<file path="src/rtl/tensor_pkg.sv">
// Shared types for the tensor walk controller: FSM states, default widths and the
// coordinate triple used for both the walk extent and the current read position.
package tensor_pkg;

    localparam int unsigned DefDimW  = 3;
    localparam int unsigned DefDataW = 8;

    typedef enum logic [1:0] {
        StIdle,
        StRun,
        StDrain,
        StDone
    } state_e;

    typedef struct packed {
        logic [DefDimW-1:0] z;
        logic [DefDimW-1:0] y;
        logic [DefDimW-1:0] x;
    } coord_t;

    // x fastest, then y, then z; the caller never advances past the final coordinate.
    function automatic coord_t coord_next(input coord_t c, input coord_t ext);
        coord_t n;
        n = c;
        if (c.x != ext.x) begin
            n.x = c.x + 1'b1;
        end else begin
            n.x = '0;
            if (c.y != ext.y) begin
                n.y = c.y + 1'b1;
            end else begin
                n.y = '0;
                n.z = c.z + 1'b1;
            end
        end
        return n;
    endfunction

endpackage

</file>
<file path="src/rtl/tensor_skid_fifo.sv">
// Two-entry FIFO holding {last, data} between the cube memory read port and the
// streaming output; head is presented combinationally from the read slot.
module tensor_skid_fifo
    import tensor_pkg::*;
#(
    parameter int unsigned DATA_W = DefDataW
) (
    input  logic              clk,
    input  logic              rst,
    input  logic              push,
    input  logic [DATA_W-1:0] push_data,
    input  logic              push_last,
    input  logic              pop,
    output logic [1:0]        count,
    output logic              empty,
    output logic [DATA_W-1:0] head_data,
    output logic              head_last
);

    logic [1:0][DATA_W:0] slot_q, slot_d;
    logic                 wr_ptr_q, wr_ptr_d;
    logic                 rd_ptr_q, rd_ptr_d;
    logic [1:0]           count_q, count_d;
    logic                 push_ok;
    logic                 pop_ok;

    assign empty   = (count_q == 2'd0);
    assign pop_ok  = pop & ~empty;
    // A push into a full FIFO is only legal when the head leaves in the same cycle.
    assign push_ok = push & ((count_q != 2'd2) | pop_ok);

    always_comb begin
        slot_d   = slot_q;
        wr_ptr_d = wr_ptr_q;
        rd_ptr_d = rd_ptr_q;
        if (push_ok) begin
            slot_d[wr_ptr_q] = {push_last, push_data};
            wr_ptr_d         = ~wr_ptr_q;
        end
        if (pop_ok) begin
            rd_ptr_d = ~rd_ptr_q;
        end
        count_d = count_q + {1'b0, push_ok} - {1'b0, pop_ok};
    end

    always_ff @(posedge clk) begin
        if (rst) begin
            slot_q   <= '0;
            wr_ptr_q <= 1'b0;
            rd_ptr_q <= 1'b0;
            count_q  <= 2'd0;
        end else begin
            slot_q   <= slot_d;
            wr_ptr_q <= wr_ptr_d;
            rd_ptr_q <= rd_ptr_d;
            count_q  <= count_d;
        end
    end

    assign count     = count_q;
    assign head_data = slot_q[rd_ptr_q][DATA_W-1:0];
    assign head_last = slot_q[rd_ptr_q][DATA_W];

endmodule

</file>
<file path="src/rtl/tensor_walk_ctrl.sv">
// Walks a programmable sub-cube (x fastest), issues one synchronous memory read per element
// and streams the results over valid/ready, throttled by buffer credits.
module tensor_walk_ctrl
    import tensor_pkg::*;
#(
    // Coordinates are held in coord_t, so DIM_W must match the package width.
    parameter int unsigned DIM_W  = DefDimW,
    parameter int unsigned DATA_W = DefDataW
) (
    input  logic              clk,
    input  logic              rst,
    input  logic              start,
    input  logic [DIM_W-1:0]  ext_z,
    input  logic [DIM_W-1:0]  ext_y,
    input  logic [DIM_W-1:0]  ext_x,
    output logic              busy,
    output logic              done,
    output logic              mem_re,
    output logic [DIM_W-1:0]  mem_z,
    output logic [DIM_W-1:0]  mem_y,
    output logic [DIM_W-1:0]  mem_x,
    input  logic [DATA_W-1:0] mem_rdata,
    output logic              out_valid,
    input  logic              out_ready,
    output logic [DATA_W-1:0] out_data,
    output logic              out_last
);

    state_e state_q, state_d;
    coord_t ext_q, ext_d;
    coord_t coord_q, coord_d;
    logic   inflight_q, inflight_d;
    logic   inflight_last_q, inflight_last_d;

    logic [1:0]        fifo_count;
    logic              fifo_empty;
    logic [DATA_W-1:0] head_data;
    logic              head_last;
    logic              pop;
    logic [2:0]        credit;
    logic              is_last;

    assign out_valid = ~fifo_empty;
    assign pop       = out_valid & out_ready;
    // Slots that will still be occupied next cycle without a new issue.
    assign credit    = {1'b0, fifo_count} + {2'b00, inflight_q} - {2'b00, pop};
    assign is_last   = (coord_q == ext_q);

    always_comb begin
        state_d         = state_q;
        ext_d           = ext_q;
        coord_d         = coord_q;
        mem_re          = 1'b0;
        done            = 1'b0;
        unique case (state_q)
            StIdle: begin
                if (start) begin
                    ext_d   = {ext_z, ext_y, ext_x};
                    coord_d = '0;
                    state_d = StRun;
                end
            end
            StRun: begin
                if (credit < 3'd2) begin
                    mem_re = 1'b1;
                    if (is_last) begin
                        state_d = StDrain;
                    end else begin
                        coord_d = coord_next(coord_q, ext_q);
                    end
                end
            end
            StDrain: begin
                if (credit == 3'd0) begin
                    state_d = StDone;
                end
            end
            StDone: begin
                done    = 1'b1;
                state_d = StIdle;
            end
            default: state_d = StIdle;
        endcase
        inflight_d      = mem_re;
        inflight_last_d = mem_re & is_last;
    end

    always_ff @(posedge clk) begin
        if (rst) begin
            state_q         <= StIdle;
            ext_q           <= '0;
            coord_q         <= '0;
            inflight_q      <= 1'b0;
            inflight_last_q <= 1'b0;
        end else begin
            state_q         <= state_d;
            ext_q           <= ext_d;
            coord_q         <= coord_d;
            inflight_q      <= inflight_d;
            inflight_last_q <= inflight_last_d;
        end
    end

    tensor_skid_fifo #(
        .DATA_W(DATA_W)
    ) u_fifo (
        .clk       (clk),
        .rst       (rst),
        .push      (inflight_q),
        .push_data (mem_rdata),
        .push_last (inflight_last_q),
        .pop       (pop),
        .count     (fifo_count),
        .empty     (fifo_empty),
        .head_data (head_data),
        .head_last (head_last)
    );

    assign busy     = (state_q != StIdle);
    assign mem_z    = coord_q.z;
    assign mem_y    = coord_q.y;
    assign mem_x    = coord_q.x;
    assign out_data = head_data;
    assign out_last = out_valid & head_last;

endmodule

</file>
<file path="config.mk">
export PLATFORM = asap7
export DESIGN_NAME = tensor_walk_ctrl
export DESIGN_NICKNAME = d
export VERILOG_FILES = /design/src/rtl/tensor_pkg.sv /design/src/rtl/tensor_skid_fifo.sv /design/src/rtl/tensor_walk_ctrl.sv
export SDC_FILE = /design/constraint.sdc
export NUM_CORES = 1
export LEC_CHECK = 0
export BUFFER_PORTS_ARGS = -buffer_cell BUFx2_ASAP7_75t_R
export CAP_MARGIN = 20
export CORE_MARGIN = 1.5
export CORE_UTILIZATION = 40
export CORNER = BC
export DETAILED_ROUTE_END_ITERATION = 7
export HOLD_SLACK_MARGIN = 3.0
export SLEW_MARGIN = 20
export SYNTH_ARGS = -nofsm -noshare
export SYNTH_HDL_FRONTEND = slang
export SYNTH_SLANG_ARGS = --single-unit
</file>
<file path="constraint.sdc">
# times in ps, capacitances in fF
create_clock -name clk -period 624 [get_ports clk]
set_clock_uncertainty 20 [all_clocks]
set_input_delay 62.4 -clock clk [delete_from_list [all_inputs] [get_ports clk]]
set_output_delay 62.4 -clock clk [all_outputs]
set_load 0.5 [all_outputs]
</file>
Yosys cells after proc, flatten, opt, wreduce, memory -nomap -nowiden:

Index checks and enable logic that the tools add are counted.

* word-level logic and storage cells: 80
* bits in latches: 0
* ROM bits: 0
* memories: 0
* bits in writable memories: 0
* bits in registers: 44
* output and inout bits: 22
* input port bits: 21

* reduce and logical (&&, ||, !) cells: 11
* $lt $le $gt $ge: 4
* div/mod/pow operators: 0
* muxes and demuxes: 21
* bitwise operators: 9
* equality and inequality tests: 14
* add/subtract/negate cells: 7
* shift-type cells: 0
* $mul: 0

Operators by type and width (number)
* two-way mux 9 bit: 6
* bitwise mux 18 bit: 1
* one-hot mux 9 bit (2 select lines): 1
* != test 2 bit, second input constant: 8
* adder 3 x 1 -> 3 bit, second input constant: 3
* demux 9 bit (select 1 bit): 1
* equality test 9 bit: 1
* two-way mux 3 bit: 3
* two-way mux 2 bit: 4
* one-hot mux 2 bit (4 select lines): 1
* AND reduction 4 bit: 2
* two-way mux 6 bit: 1
* != test 3 bit: 2
* AND reduction 6 bit: 1
* AND 1 bit: 5
* AND reduction 5 bit: 1
* equality test 2 bit, second input constant: 2
* logical NOT 2 bit: 2
* < comparator 1 x 2 -> 1 bit, second input constant: 2
* nonzero test 2 bit: 2
* adder 2 x 1 -> 3 bit: 1
* logical NOT 3 bit: 1
* < comparator 3 x 2 -> 1 bit, second input constant: 1
* two-way mux 1 bit: 3
* 9 further kinds: 11

Depth between registers and ports, before layout:

Gate-level depths: netlist of run 1.

* depth in word-level cells: 8
* depth in mapped cells: 8

Hierarchy:

From an unflattened synthesis of run 1, not the netlist that was laid out.

* cells, all modules: 270
* area total of the unflattened synthesis: 34.686 um^2

Modules (own cells, without submodules)
* tensor_walk_ctrl: area each 19.246 um^2, cells each 153, seq. area each 6.415 um^2, instances 1
* tensor_skid_fifo: area each 15.440 um^2, cells each 117, seq. area each 6.415 um^2, instances 1

Least setup slack after synthesis of run 1:

No wires, ideal clock.

* path type: register -> register
* start point: register coord_q, in the netlist mem_x[0]
* end point: register coord_q, in the netlist mem_x[1]
* slack: 406.0 ps
* library setup time: 8.9 ps
* data required time: 595.1 ps
* stages on the path, launching flop included: 6
* data arrival time: 189.1 ps
* cell sequence: DFFHQNx1 XOR2x1 OR3x2 OR4x2 OA211x2 OA221x2

* cells in the longest elaborated chain, start to end: 5
* elaborated cells on any way between the ends: 9

Ends and longest elaborated chain
* start: declaration: line tensor_walk_ctrl.sv:31 `coord_t coord_q, coord_d;`
* start signal: assignment: line tensor_walk_ctrl.sv:98 `coord_q <= coord_d;`
* adder 3 x 1 -> 3 bit or != test 3 bit (tied branches): line tensor_pkg.sv:26, tensor_pkg.sv:25
* two-way mux 3 bit: line tensor_pkg.sv:25 `if (c.x != ext.x) begin`
* two-way mux 9 bit: line tensor_walk_ctrl.sv:66 `if (is_last) begin`
* two-way mux 9 bit: line tensor_walk_ctrl.sv:64 `if (credit < 3'd2) begin`
* one-hot mux 9 bit (2 select lines): line tensor_walk_ctrl.sv:55 `unique case (state_q)`

Parallel ways exist; a longest one is shown, timed or not. The select of a mux whose other input is x is not followed.
A chain may end at the register's enable or synchronous reset.

Final worst setup path of run 1:

* start point: register state_q[0]
* end point: output mem_re

* cells in the longest elaborated chain, start to end: 2

Ends and longest elaborated chain
* start: declaration: line tensor_walk_ctrl.sv:29 `state_e state_q, state_d;`
* start signal: assignment: line tensor_walk_ctrl.sv:90 `state_q <= StIdle;`
* start signal: assignment: line tensor_walk_ctrl.sv:96 `state_q <= state_d;`
* equality test 2 x 1 -> 1 bit: line tensor_walk_ctrl.sv:55
* two-way mux 1 bit: line tensor_walk_ctrl.sv:55
* end: declaration: line tensor_walk_ctrl.sv:18 `output logic mem_re,`

Every way passes these cells.

==> metrics.log, run 1 <==
[metrics] ys async rst share: 0%
[metrics] status: finished, final reports clean
[metrics] fraction of layout instances using a drive strength above 1: 43.84%
[metrics] Remaining DRCs: 0
[metrics] shortest clock period the worst path allows after layout: around 280 ps
[metrics] # nets final: about 310
[metrics] net count after synthesis: approximately 280
[metrics] Site Rows: 33
[metrics] H-tree levels: 2
[metrics] maximum fanout along the worst path: 10
[metrics] HPWL after detailed placement: about 430 um
[metrics] kind of end point of the critical path: output port
[metrics] vias after detailed routing: ~2.3k
[metrics] Crit Path Category: register to output port
[metrics] diode insertion count for antenna repair: 0
[metrics] Die Area: between 100 and 150 um^2
[metrics] remaining global-route overflow: 0
[metrics] register area share after synthesis: 37.72%
[metrics] antenna-violating nets left: 0
[metrics] Synth-to-Final Area Change: 12.13%
[metrics] post-route non-filler standard cell count: between 300 and 400
[metrics] Worst setup startpoint: state_q[0]$_SDFFE_PP0P_
[metrics] setup repair after global routing missed its margin: no
[metrics] actual transition at the worst max-transition pin: between 150 and 200 ps
[metrics] via density per instance: 6.397
[metrics] power density over cell area: between 10000 and 15000 nW/um^2
[metrics] headroom to the max-slew limit: 45.75%
[metrics] placed instance count: between 300 and 400
[metrics] ports placed on the boundary: 43
[metrics] detailed-router iteration count before antenna repair: 3
[metrics] Clock Root Buffer: BUFx2
[metrics] Critical path destination: mem_re
[metrics] Detailed Route WL: 604 um
[metrics] launch point of the worst reg-to-reg path: state_q[0]$_SDFFE_PP0P_
[metrics] number of buffers added on ports: between 40 and 50
[metrics] total setup violations reported at the end of the flow: 0
[metrics] die boundary height: about 12 um
[metrics] Hold Path Class: input pin to register
[metrics] Global Route Usage Sum: under 10%
[metrics] arrival time of the worst setup path: about 200 ps
[metrics] clock tree from TritonCTS: done
[metrics] destination of the worst register-to-register timing path: mem_x[1]$_SDFFE_PP0P_
[metrics] global-route wire length before repair: a little under 1 mm
[metrics] period utilisation layout: about 46%
[metrics] total of max-cap violations: 0
[metrics] type of origin of the critical path: register
[metrics] min-delay src: ext_z[0]
[metrics] number of unique standard cell types used by synthesis: 33
[metrics] Mean Syn Cell Area: ~0.13 um^2
[metrics] FF+latch count, synth: 44
[metrics] Non-Filler Cell Area, Final: approximately 38 um^2
[metrics] cell area after synthesis: approximately 34 um^2
[metrics] global placement routability congestion: 0.5124
[metrics] clock network latency to the later pin of the worst-skew pair: about 43 ps
[metrics] setup slack of the most critical reg-to-reg path: between 300 and 400 ps
[metrics] starting density of the core: around 42%
[metrics] total CTS buffers: 5
[metrics] Final Hold Vio Count: 0
[metrics] required time reported for the critical path endpoint: approximately 540 ps
[metrics] Mapped Cells: roughly 260
[metrics] number of global-route vias before repair: 2209
[metrics] die boundary width: about 12 um
[metrics] Most used DFF post-synth: DFFHQNx1
[metrics] worst supply voltage drop on vdd: around 0.0026 V
[metrics] core region area: around 82 um^2
[metrics] area post-placement: roughly 37 um^2
[metrics] hold buffers post-CTS: 0
[metrics] r2r worst-path depth: 5
[metrics] most frequent cells in the layout: 47 x BUFx2, 45 x NAND2x1, 44 x DFFHQNx1
[metrics] Wirelength per Cell: around 1.7 um
[metrics] initial drt markers: slightly below 50
[metrics] clock edge transition at the registers on the reported setup and hold paths: roughly 34 ps
[metrics] most common cell after layout, fill and taps aside: BUFx2
[metrics] number of buffers between clock root and the deepest sink: 2
[metrics] Design Power: 0.0004292 W
[metrics] final count of pins violating max slew: 0
[metrics] TritonCTS Sinks: 44
[metrics] total negative setup slack: 0 ps
[metrics] timing-limited maximum frequency: 3512 MHz
[metrics] leakage: around 24 nW
[metrics] maximum number of pins on one net before global-route repair: 41
[metrics] Post CTS Setup Buffer Count: 0
[metrics] number of gates resized after cts: 0
[metrics] Yosys warning count: 1
==> synth_stat cells (2+ instances only) <==
cell       n  area (um^2)
BUFx2     15        1.094
XNOR2x2    8        1.283
OR2x2      5       0.4374
OA21x2    12        1.225
DFFHQNx1  44        12.83
XOR2x2     5       0.8019
NAND3x1    3       0.4811
OR4x2      3       0.3499
OA211x2   34        3.966
NOR2x1     9       0.7873
NAND2x1   45        3.937
INVx1     30        1.312
OAI21x1    4       0.4666
AO21x1     6       0.5249
BUFx3      3       0.2624
AND3x1     7       0.6124
OR3x1      2       0.1750
AND5x1     6       0.6998
AOI21x1    2       0.2333
AO31x2     2       0.4666
AND2x2     4       0.3499
==> worst min-delay path by stage <==
stage,to,slack (ps),cells past startpoint
3_3_place_gp,u_fifo.wr_ptr_q$_SDFFE_PP0P_,27,2
3_5_place_dp,u_fifo.wr_ptr_q$_SDFFE_PP0P_,28,2
2_1_floorplan,u_fifo.wr_ptr_q$_SDFFE_PP0P_,26,2
5_1_grt,u_fifo.slot_q[5]$_SDFFE_PP0P_,14,2
4_1_cts,state_q[1]$_SDFFE_PP0P_,15,2
6_report,ext_q[6]$_SDFFE_PP0P_,16,2
==> metal layers <==
metal / vias up / GRT usage [%] / wire, um
M4: 28 / 2.660 / 54
M3: 91 / 9.283 / 274
M1: 943 / - / -
M2: 1228 / 10.96 / 249
M7: - / 0 / 0
M5: 0 / 1.835 / 24
M6: 0 / 0 / 0
==> where the power goes <==
| part | leakage [nW] | switching (W) | internal, W | total (W) |
|---|---|---|---|---|
| sequential | 7.18 | 0.0000311 | 0.000146 | 0.000177 |
| clock | 0.429 | 0.0000400 | 0.0000150 | 0.0000549 |
| combinational | 16.0 | 0.0000922 | 0.000105 | 0.000198 |
==> sequential cells by signal (all words and copies together), names as in the netlist <==
name and count:
mem_z 3, state_q 2, inflight_q 1, ext_q 9
u_fifo.count 2, mem_y 3, inflight_last_q 1, u_fifo.wr_ptr_q 1
u_fifo.rd_ptr_q 1, mem_x 3, u_fifo.slot_q 18
==> critical path: stages, from the launching register on <==
cell      delay (ps)
DFFHQNx1          71
INVx1             27
AND2x2            28
AND2x2            18
BUFx2             13
==> logic make-up after synthesis <==
| logic type | after synthesis | synth area share, % |
|---|---|---|
| XOR/XNOR | 14 | 6.644 |
| buffers and inverters | 49 | 8.273 |
| AO/OA/AOI/OAI | 64 | 22.29 |
| AND/OR/NAND/NOR | 90 | 25.08 |
| flip-flops | 44 | 37.72 |
==> layout make-up <==
class / instances / area (um^2)
clock buffer: 5 / 0.3645
sequential: 44 / 12.83
fill: 451 / 43.65
tap: 66 / 1.925
multi-input combinational: 168 / 18.37
inverter: 30 / 1.312
clock inverter: 3 / 0.2770
timing repair buffer: 42 / 3.062
==> metrics by stage <==
step / util, % / hold WS (ps) / setup WS (ps)
5_1_grt: 46.63 / 13.91 / 329.9
4_1_cts: 46.63 / 14.69 / 338.7
3_5_place_dp: 45.85 / 27.91 / 340.9
3_3_place_gp: 45.85 / 27.43 / 343.9
2_1_floorplan: - / 26.19 / 406.0
6_report: 46.63 / 16.10 / 339.3
Power figures use the tool's default switching activity.
==> run 2, diff against run 1 <==
==> constraint.sdc (replaced) <==
# times in ps, capacitances in fF
create_clock -name clk -period 250 [get_ports clk]
set_clock_uncertainty 20 [all_clocks]
set_input_delay 25 -clock clk [delete_from_list [all_inputs] [get_ports clk]]
set_output_delay 25 -clock clk [all_outputs]
set_load 0.5 [all_outputs]
==> metrics.log, run 2 (synthesis gave the netlist of run 1 again) <==
[metrics] ports placed on the boundary: 43
[metrics] starting density of the core: 41.59%
[metrics] biggest registers after layout: u_fifo.slot_q (18), ext_q (9)
[metrics] global-route wire length before repair: around 1.1 mm
[metrics] diode insertion count for antenna repair: 0
[metrics] clock edge transition at the registers on the reported setup and hold paths: roughly 34 ps
[metrics] status: finished, final reports clean
[metrics] die boundary height: 12.22 um
[metrics] vias after detailed routing: 2570
[metrics] hold buffers post-CTS: 46
[metrics] number of buffers between clock root and the deepest sink: 2
[metrics] total CTS buffers: 5
[metrics] global placement routability congestion: 0.5247
[metrics] actual transition at the worst max-transition pin: 61.91 ps
[metrics] Crit Path Category: register to register
[metrics] sequential cell area: ~13 um^2
[metrics] Remaining DRCs: 0
[metrics] area post-placement: about 38 um^2
[metrics] via density per instance: around 6.1
[metrics] Detail Route M3 WL: approximately 320 um
[metrics] Site Rows: 33
[metrics] total of max-cap violations: 0
[metrics] Detailed Route WL: between 600 and 700 um
[metrics] Non-Filler Cell Area, Final: between 40 and 50 um^2
[metrics] M4 routing resource usage after global routing: between 1.5 and 2%
[metrics] Synth-to-Final Area Change: 27.73%
[metrics] detailed-router iteration count before antenna repair: 3
[metrics] HPWL after detailed placement: around 450 um
[metrics] antenna-violating nets left: 0
[metrics] maximum number of pins on one net before global-route repair: 33
[metrics] core region area: just over 80 um^2
[metrics] area of combinational cells with multiple inputs: about 18 um^2
[metrics] M2 layer wirelength in the final routing: 254 um
[metrics] number of gates resized after cts: 0
[metrics] kind of end point of the critical path: register
[metrics] timing-limited maximum frequency: 4439 MHz
[metrics] Wirelength per Cell: between 1.5 and 2 um
[metrics] Clock Root Buffer: BUFx2
[metrics] Hold Path Class: input pin to register
[metrics] initial drt markers: 90
[metrics] maximum fanout along the worst path: 6
[metrics] period utilisation layout: 90.10%
[metrics] Global Route Usage Sum: between 5 and 6%
[metrics] total negative setup slack: 0 ps
[metrics] max FFs per register: 18
[metrics] Final Hold Vio Count: 0
[metrics] TritonCTS Sinks: 44
[metrics] die boundary width: around 12 um
[metrics] total length of routed M4 wires: ~51 um
[metrics] arrival time of the worst setup path: between 200 and 250 ps
[metrics] power density over cell area: about 27000 nW/um^2
[metrics] number of buffers added on ports: between 40 and 50
[metrics] required time reported for the critical path endpoint: 272 ps
[metrics] H-tree levels: 2
[metrics] stage delay of the slowest cell on the critical path: 54 ps
[metrics] final count of pins violating max slew: 0
[metrics] fraction of layout instances using a drive strength above 1: between 50% and 60%
[metrics] remaining global-route overflow: 0
[metrics] number of global-route vias before repair: between 2k and 2.5k
[metrics] setup repair after global routing missed its margin: no
[metrics] headroom to the max-slew limit: roughly 80%
[metrics] peak-usage layer in the global routing report: M2
[metrics] cell type of the slowest stage on the worst timing path: DFFHQNx1
[metrics] worst supply voltage drop on vdd: slightly below 0.006 V
[metrics] hold slack final: about 5.6 ps
[metrics] type of origin of the critical path: register
[metrics] shortest clock period the worst path allows after layout: approximately 230 ps
[metrics] fill cell instance count of the final layout: roughly 450
[metrics] register containing the most flip-flops in the final layout: u_fifo.slot_q
[metrics] M3 global-route usage: a little over a tenth
[metrics] Die Area: 149.4 um^2
[metrics] total setup violations reported at the end of the flow: 0
[metrics] clock network latency to the later pin of the worst-skew pair: roughly 42 ps
[metrics] global-route M2 utilization: about an eighth
[metrics] cells traversed along the worst timing path: XOR2x1, OR3x2, OR4x2, OA211x2, OA221x2
[metrics] placed instance count: between 300 and 400
[metrics] clock tree from TritonCTS: done
[metrics] most frequent cells in the layout: 103 x BUFx2, 45 x NAND2x1, 44 x DFFHQNx1
[metrics] most common cell after layout, fill and taps aside: BUFx2
[metrics] post-route non-filler standard cell count: about 420
[metrics] leakage: approximately 28 nW
[metrics] Post CTS Setup Buffer Count: 0
[metrics] # nets final: 378
[run 2: changes by cell type in the layout (fill, tap and decap cells not counted)]
cell and delta:
INVx5 -2, BUFx24 +1, BUFx2 +56, INVx6 +1, BUFx3 +10
[run 2: critical path: cells and delay by family (launching register included)]
kind | cells | cell delay (ps)
compound gates | 2 | 57
xor+xnor | 1 | 22
flops | 1 | 54
simple gates | 2 | 71
[run 2: metrics by stage]
step	utilization [%]	total power [W]	setup slack [ps]
floorplan	-	0.0008848	32.04
global placement	46.92	0.0009650	26.96
detailed placement	46.92	0.0009638	24.97
CTS	52.23	0.001168	25.07
global route	53.12	0.001210	18.08
finish	53.12	0.001166	24.74
[run 2: final cells by class]
cell class | count | area share [%]
multi-input cells | 168 | 42.28
flip-flops and latches | 44 | 29.53
repair buffers | 108 | 18.46
well taps | 66 | 4.430
inverters | 30 | 3.020
clock buffers | 6 | 1.846
clock inverters | 2 | 0.4362
[run 2: power breakdown]
group	leakage, nW	switching [W]	internal, W
clock network	0.821	0.000101	0.0000874
logic	19.5	0.000259	0.000295
registers	7.18	0.0000598	0.000363
total	27.5	0.000420	0.000746
[run 2: final timing paths]
check,from,to,slack (ps),depth (start not counted)
setup reg to reg,mem_x[0]$_SDFFE_PP0P_,mem_x[1]$_SDFFE_PP0P_,25,5
hold / removal,mem_rdata[2],u_fifo.slot_q[2]$_SDFFE_PP0P_,6,4
setup / recovery,mem_x[0]$_SDFFE_PP0P_,mem_x[1]$_SDFFE_PP0P_,25,5
hold reg to reg,u_fifo.wr_ptr_q$_SDFFE_PP0P_,u_fifo.wr_ptr_q$_SDFFE_PP0P_,30,2
[run 2: metal layers]
metal	vias up	part of all wire [%]
M1	1076	-
M2	1369	39
M3	95	49
M4	30	7.8
M5	0	4.0
M6	0	0
M7	-	0
==> run 3, diff against run 2 <==
--- a/config.mk
+++ b/config.mk
@@ -5,7 +5,7 @@
 export SDC_FILE = /design/constraint.sdc
 export NUM_CORES = 1
 export LEC_CHECK = 0
-export BUFFER_PORTS_ARGS = -buffer_cell BUFx2_ASAP7_75t_R
+export BUFFER_PORTS_ARGS = -buffer_cell BUFx3_ASAP7_75t_R
 export CAP_MARGIN = 20
 export CORE_MARGIN = 1.5
 export CORE_UTILIZATION = 40
==> metrics.log, run 3 (synthesis gave the netlist of run 1 again) <==
[metrics] status: finished, final reports clean
[metrics] total of max-cap violations: 0
[metrics] worst supply voltage drop on vdd: 0.006545 V
[metrics] shortest clock period the worst path allows after layout: 224.6 ps
[metrics] detailed-router iteration count before antenna repair: 2
[metrics] Design Power: between 0.001 and 0.0015 W
[metrics] top cell family by delay on the critical path: simple AND/OR/NAND/NOR gates
[metrics] initial drt markers: 52
[metrics] power density over cell area: roughly 27000 nW/um^2
[metrics] biggest registers after layout: u_fifo.slot_q (18), ext_q (9)
[metrics] remaining global-route overflow: 0
[metrics] Flop pwr share: 35.1%
[metrics] Crit Path Category: register to register
[metrics] share of total power in the clock network: between 10% and 20%
[metrics] Worst Path Buf+Inv: 0
[metrics] number of gates resized after cts: 0
[metrics] HPWL after detailed placement: about 440 um
[metrics] Global Route Usage Sum: under 10%
[metrics] area post-placement: 39.10 um^2
[metrics] kind of end point of the critical path: register
[metrics] global placement routability congestion: 0.5293
[metrics] actual transition at the worst max-transition pin: between 60 and 70 ps
[metrics] TritonCTS Sinks: 44
[metrics] Wirelength per Cell: roughly 1.5 um
[metrics] leakage: between 20 and 30 nW
[metrics] diode insertion count for antenna repair: 0
[metrics] required time reported for the critical path endpoint: around 270 ps
[metrics] Remaining DRCs: 0
[metrics] Final Hold Vio Count: 0
[metrics] vias after detailed routing: 2551
[metrics] Hold Path Class: input pin to register
[metrics] maximum fanout along the worst path: 6
[metrics] final core utilization: 54.28%
[metrics] period utilisation layout: 89.82%
[metrics] cell-internal power: slightly below 0.0008 W
[metrics] core region area: roughly 82 um^2
[metrics] timing-limited maximum frequency: approximately 4500 MHz
[metrics] global-route wire length before repair: 1.081 mm
[metrics] Synth-to-Final Area Change: 30.52%
[metrics] clock edge transition at the registers on the reported setup and hold paths: ~34 ps
[metrics] number of buffers between clock root and the deepest sink: 2
[metrics] ports placed on the boundary: 43
[metrics] H-tree levels: 2
[metrics] via density per instance: around 6.0
[metrics] clock network latency to the later pin of the worst-skew pair: about 43 ps
[metrics] setup repair after global routing missed its margin: no
[metrics] cell type of the slowest stage on the worst timing path: DFFHQNx1
[metrics] total negative setup slack: 0 ps
[metrics] type of origin of the critical path: register
[metrics] switching power as a share of total power: between 30% and 40%
[metrics] # nets final: between 300 and 400
[metrics] Clock Root Buffer: BUFx2
[metrics] max FFs per register: 18
[metrics] number of buffers added on ports: 42
[metrics] Die Area: between 100 and 150 um^2
[metrics] final count of pins violating max slew: 0
[metrics] worst path setup slack after routing: 25.44 ps
[metrics] number of global-route vias before repair: 2474
[metrics] fraction of layout instances using a drive strength above 1: 54.57%
[metrics] headroom to the max-slew limit: roughly four fifths
[metrics] stage delay of the slowest cell on the critical path: 54 ps
[metrics] net switching component of the power: approximately 0.00042 W
[metrics] antenna-violating nets left: 0
[metrics] clock tree from TritonCTS: done
[metrics] cells traversed along the worst timing path: XOR2x1, OR3x2, OR4x2, OA211x2, OA221x2
[metrics] die boundary height: about 12 um
[metrics] most common cell after layout, fill and taps aside: BUFx2
[metrics] most frequent cells in the layout: 64 x BUFx2, 50 x BUFx3, 45 x NAND2x1
[metrics] die boundary width: 12.22 um
[metrics] starting density of the core: approximately 42%
[metrics] maximum number of pins on one net before global-route repair: 33
[metrics] Non-Filler Cell Area, Final: roughly 44 um^2
[metrics] share of total power in combinational logic: about 50%
[metrics] Site Rows: 33
[metrics] total CTS buffers: 5
[metrics] pre-CTS worst setup slack: about 23 ps
[metrics] register containing the most flip-flops in the final layout: u_fifo.slot_q
[metrics] arrival time of the worst setup path: between 200 and 250 ps
[metrics] total setup violations reported at the end of the flow: 0
[metrics] Detailed Route WL: about 660 um
[metrics] setup slack of the most critical reg-to-reg path: 25 ps
## run 3: final cells by class
cell class	instances	area, um^2
clock inverters	2	0.1895
repair buffers	111	8.967
inverters	30	1.312
fillers	464	37.40
flip-flops and latches	44	12.83
well taps	66	1.925
clock buffers	6	0.8019
multi-input cells	168	18.37
## run 3: worst paths after layout
| check | start | to | depth (start not counted) |
|---|---|---|---|
| hold reg to reg | u_fifo.wr_ptr_q$_SDFFE_PP0P_ | u_fifo.wr_ptr_q$_SDFFE_PP0P_ | 2 |
| setup / recovery | mem_x[0]$_SDFFE_PP0P_ | mem_x[1]$_SDFFE_PP0P_ | 5 |
| hold / removal | rst | mem_x[2]$_SDFFE_PP0P_ | 5 |
| setup reg to reg | mem_x[0]$_SDFFE_PP0P_ | mem_x[1]$_SDFFE_PP0P_ | 5 |
## run 3: tightest hold or removal path: stages
cell	delay [ps]
BUFx2	10
BUFx2	11
BUFx3	13
OR5x1	16
OAI21x1	5
## run 3: power groups by stage
stage	combinational [W]	clock, W	sequential (W)
after floorplan	0.000469	0	0.000416
after global placement	0.000557	0	0.000432
after detailed placement	0.000555	0	0.000432
after CTS	0.000589	0.000190	0.000421
after global routing	0.000618	0.000197	0.000425
final	0.000590	0.000187	0.000421
## run 3: what timing repair did
action / 4_1_cts / 5_1_grt
hold buffers: 55 / 4
setup buffers: 0 / 0
setup endpoints to repair: 0 / 0
endpoints found under the hold margin: 38 / 7
## run 3: per-layer routing
metal	part of all wire [%]	up-vias	wire (um)	global-route usage (%)
M5	3.5	0	23	1.616
M1	-	1081	-	-
M2	42	1360	276	11.69
M4	5.5	25	36	1.862
M6	0	0	0	0
M3	49	85	321	10.99
M7	0	-	0	0
## run 3: through the flow
| step | hold slack (ps) | std cells |
|---|---|---|
| finish | 4.988 | 427 |
| global route | 3.642 | 427 |
| CTS | 3.140 | 423 |
| detailed placement | 22.87 | 360 |
| global placement | 22.82 | 360 |
| floorplan | 14.58 | 261 |
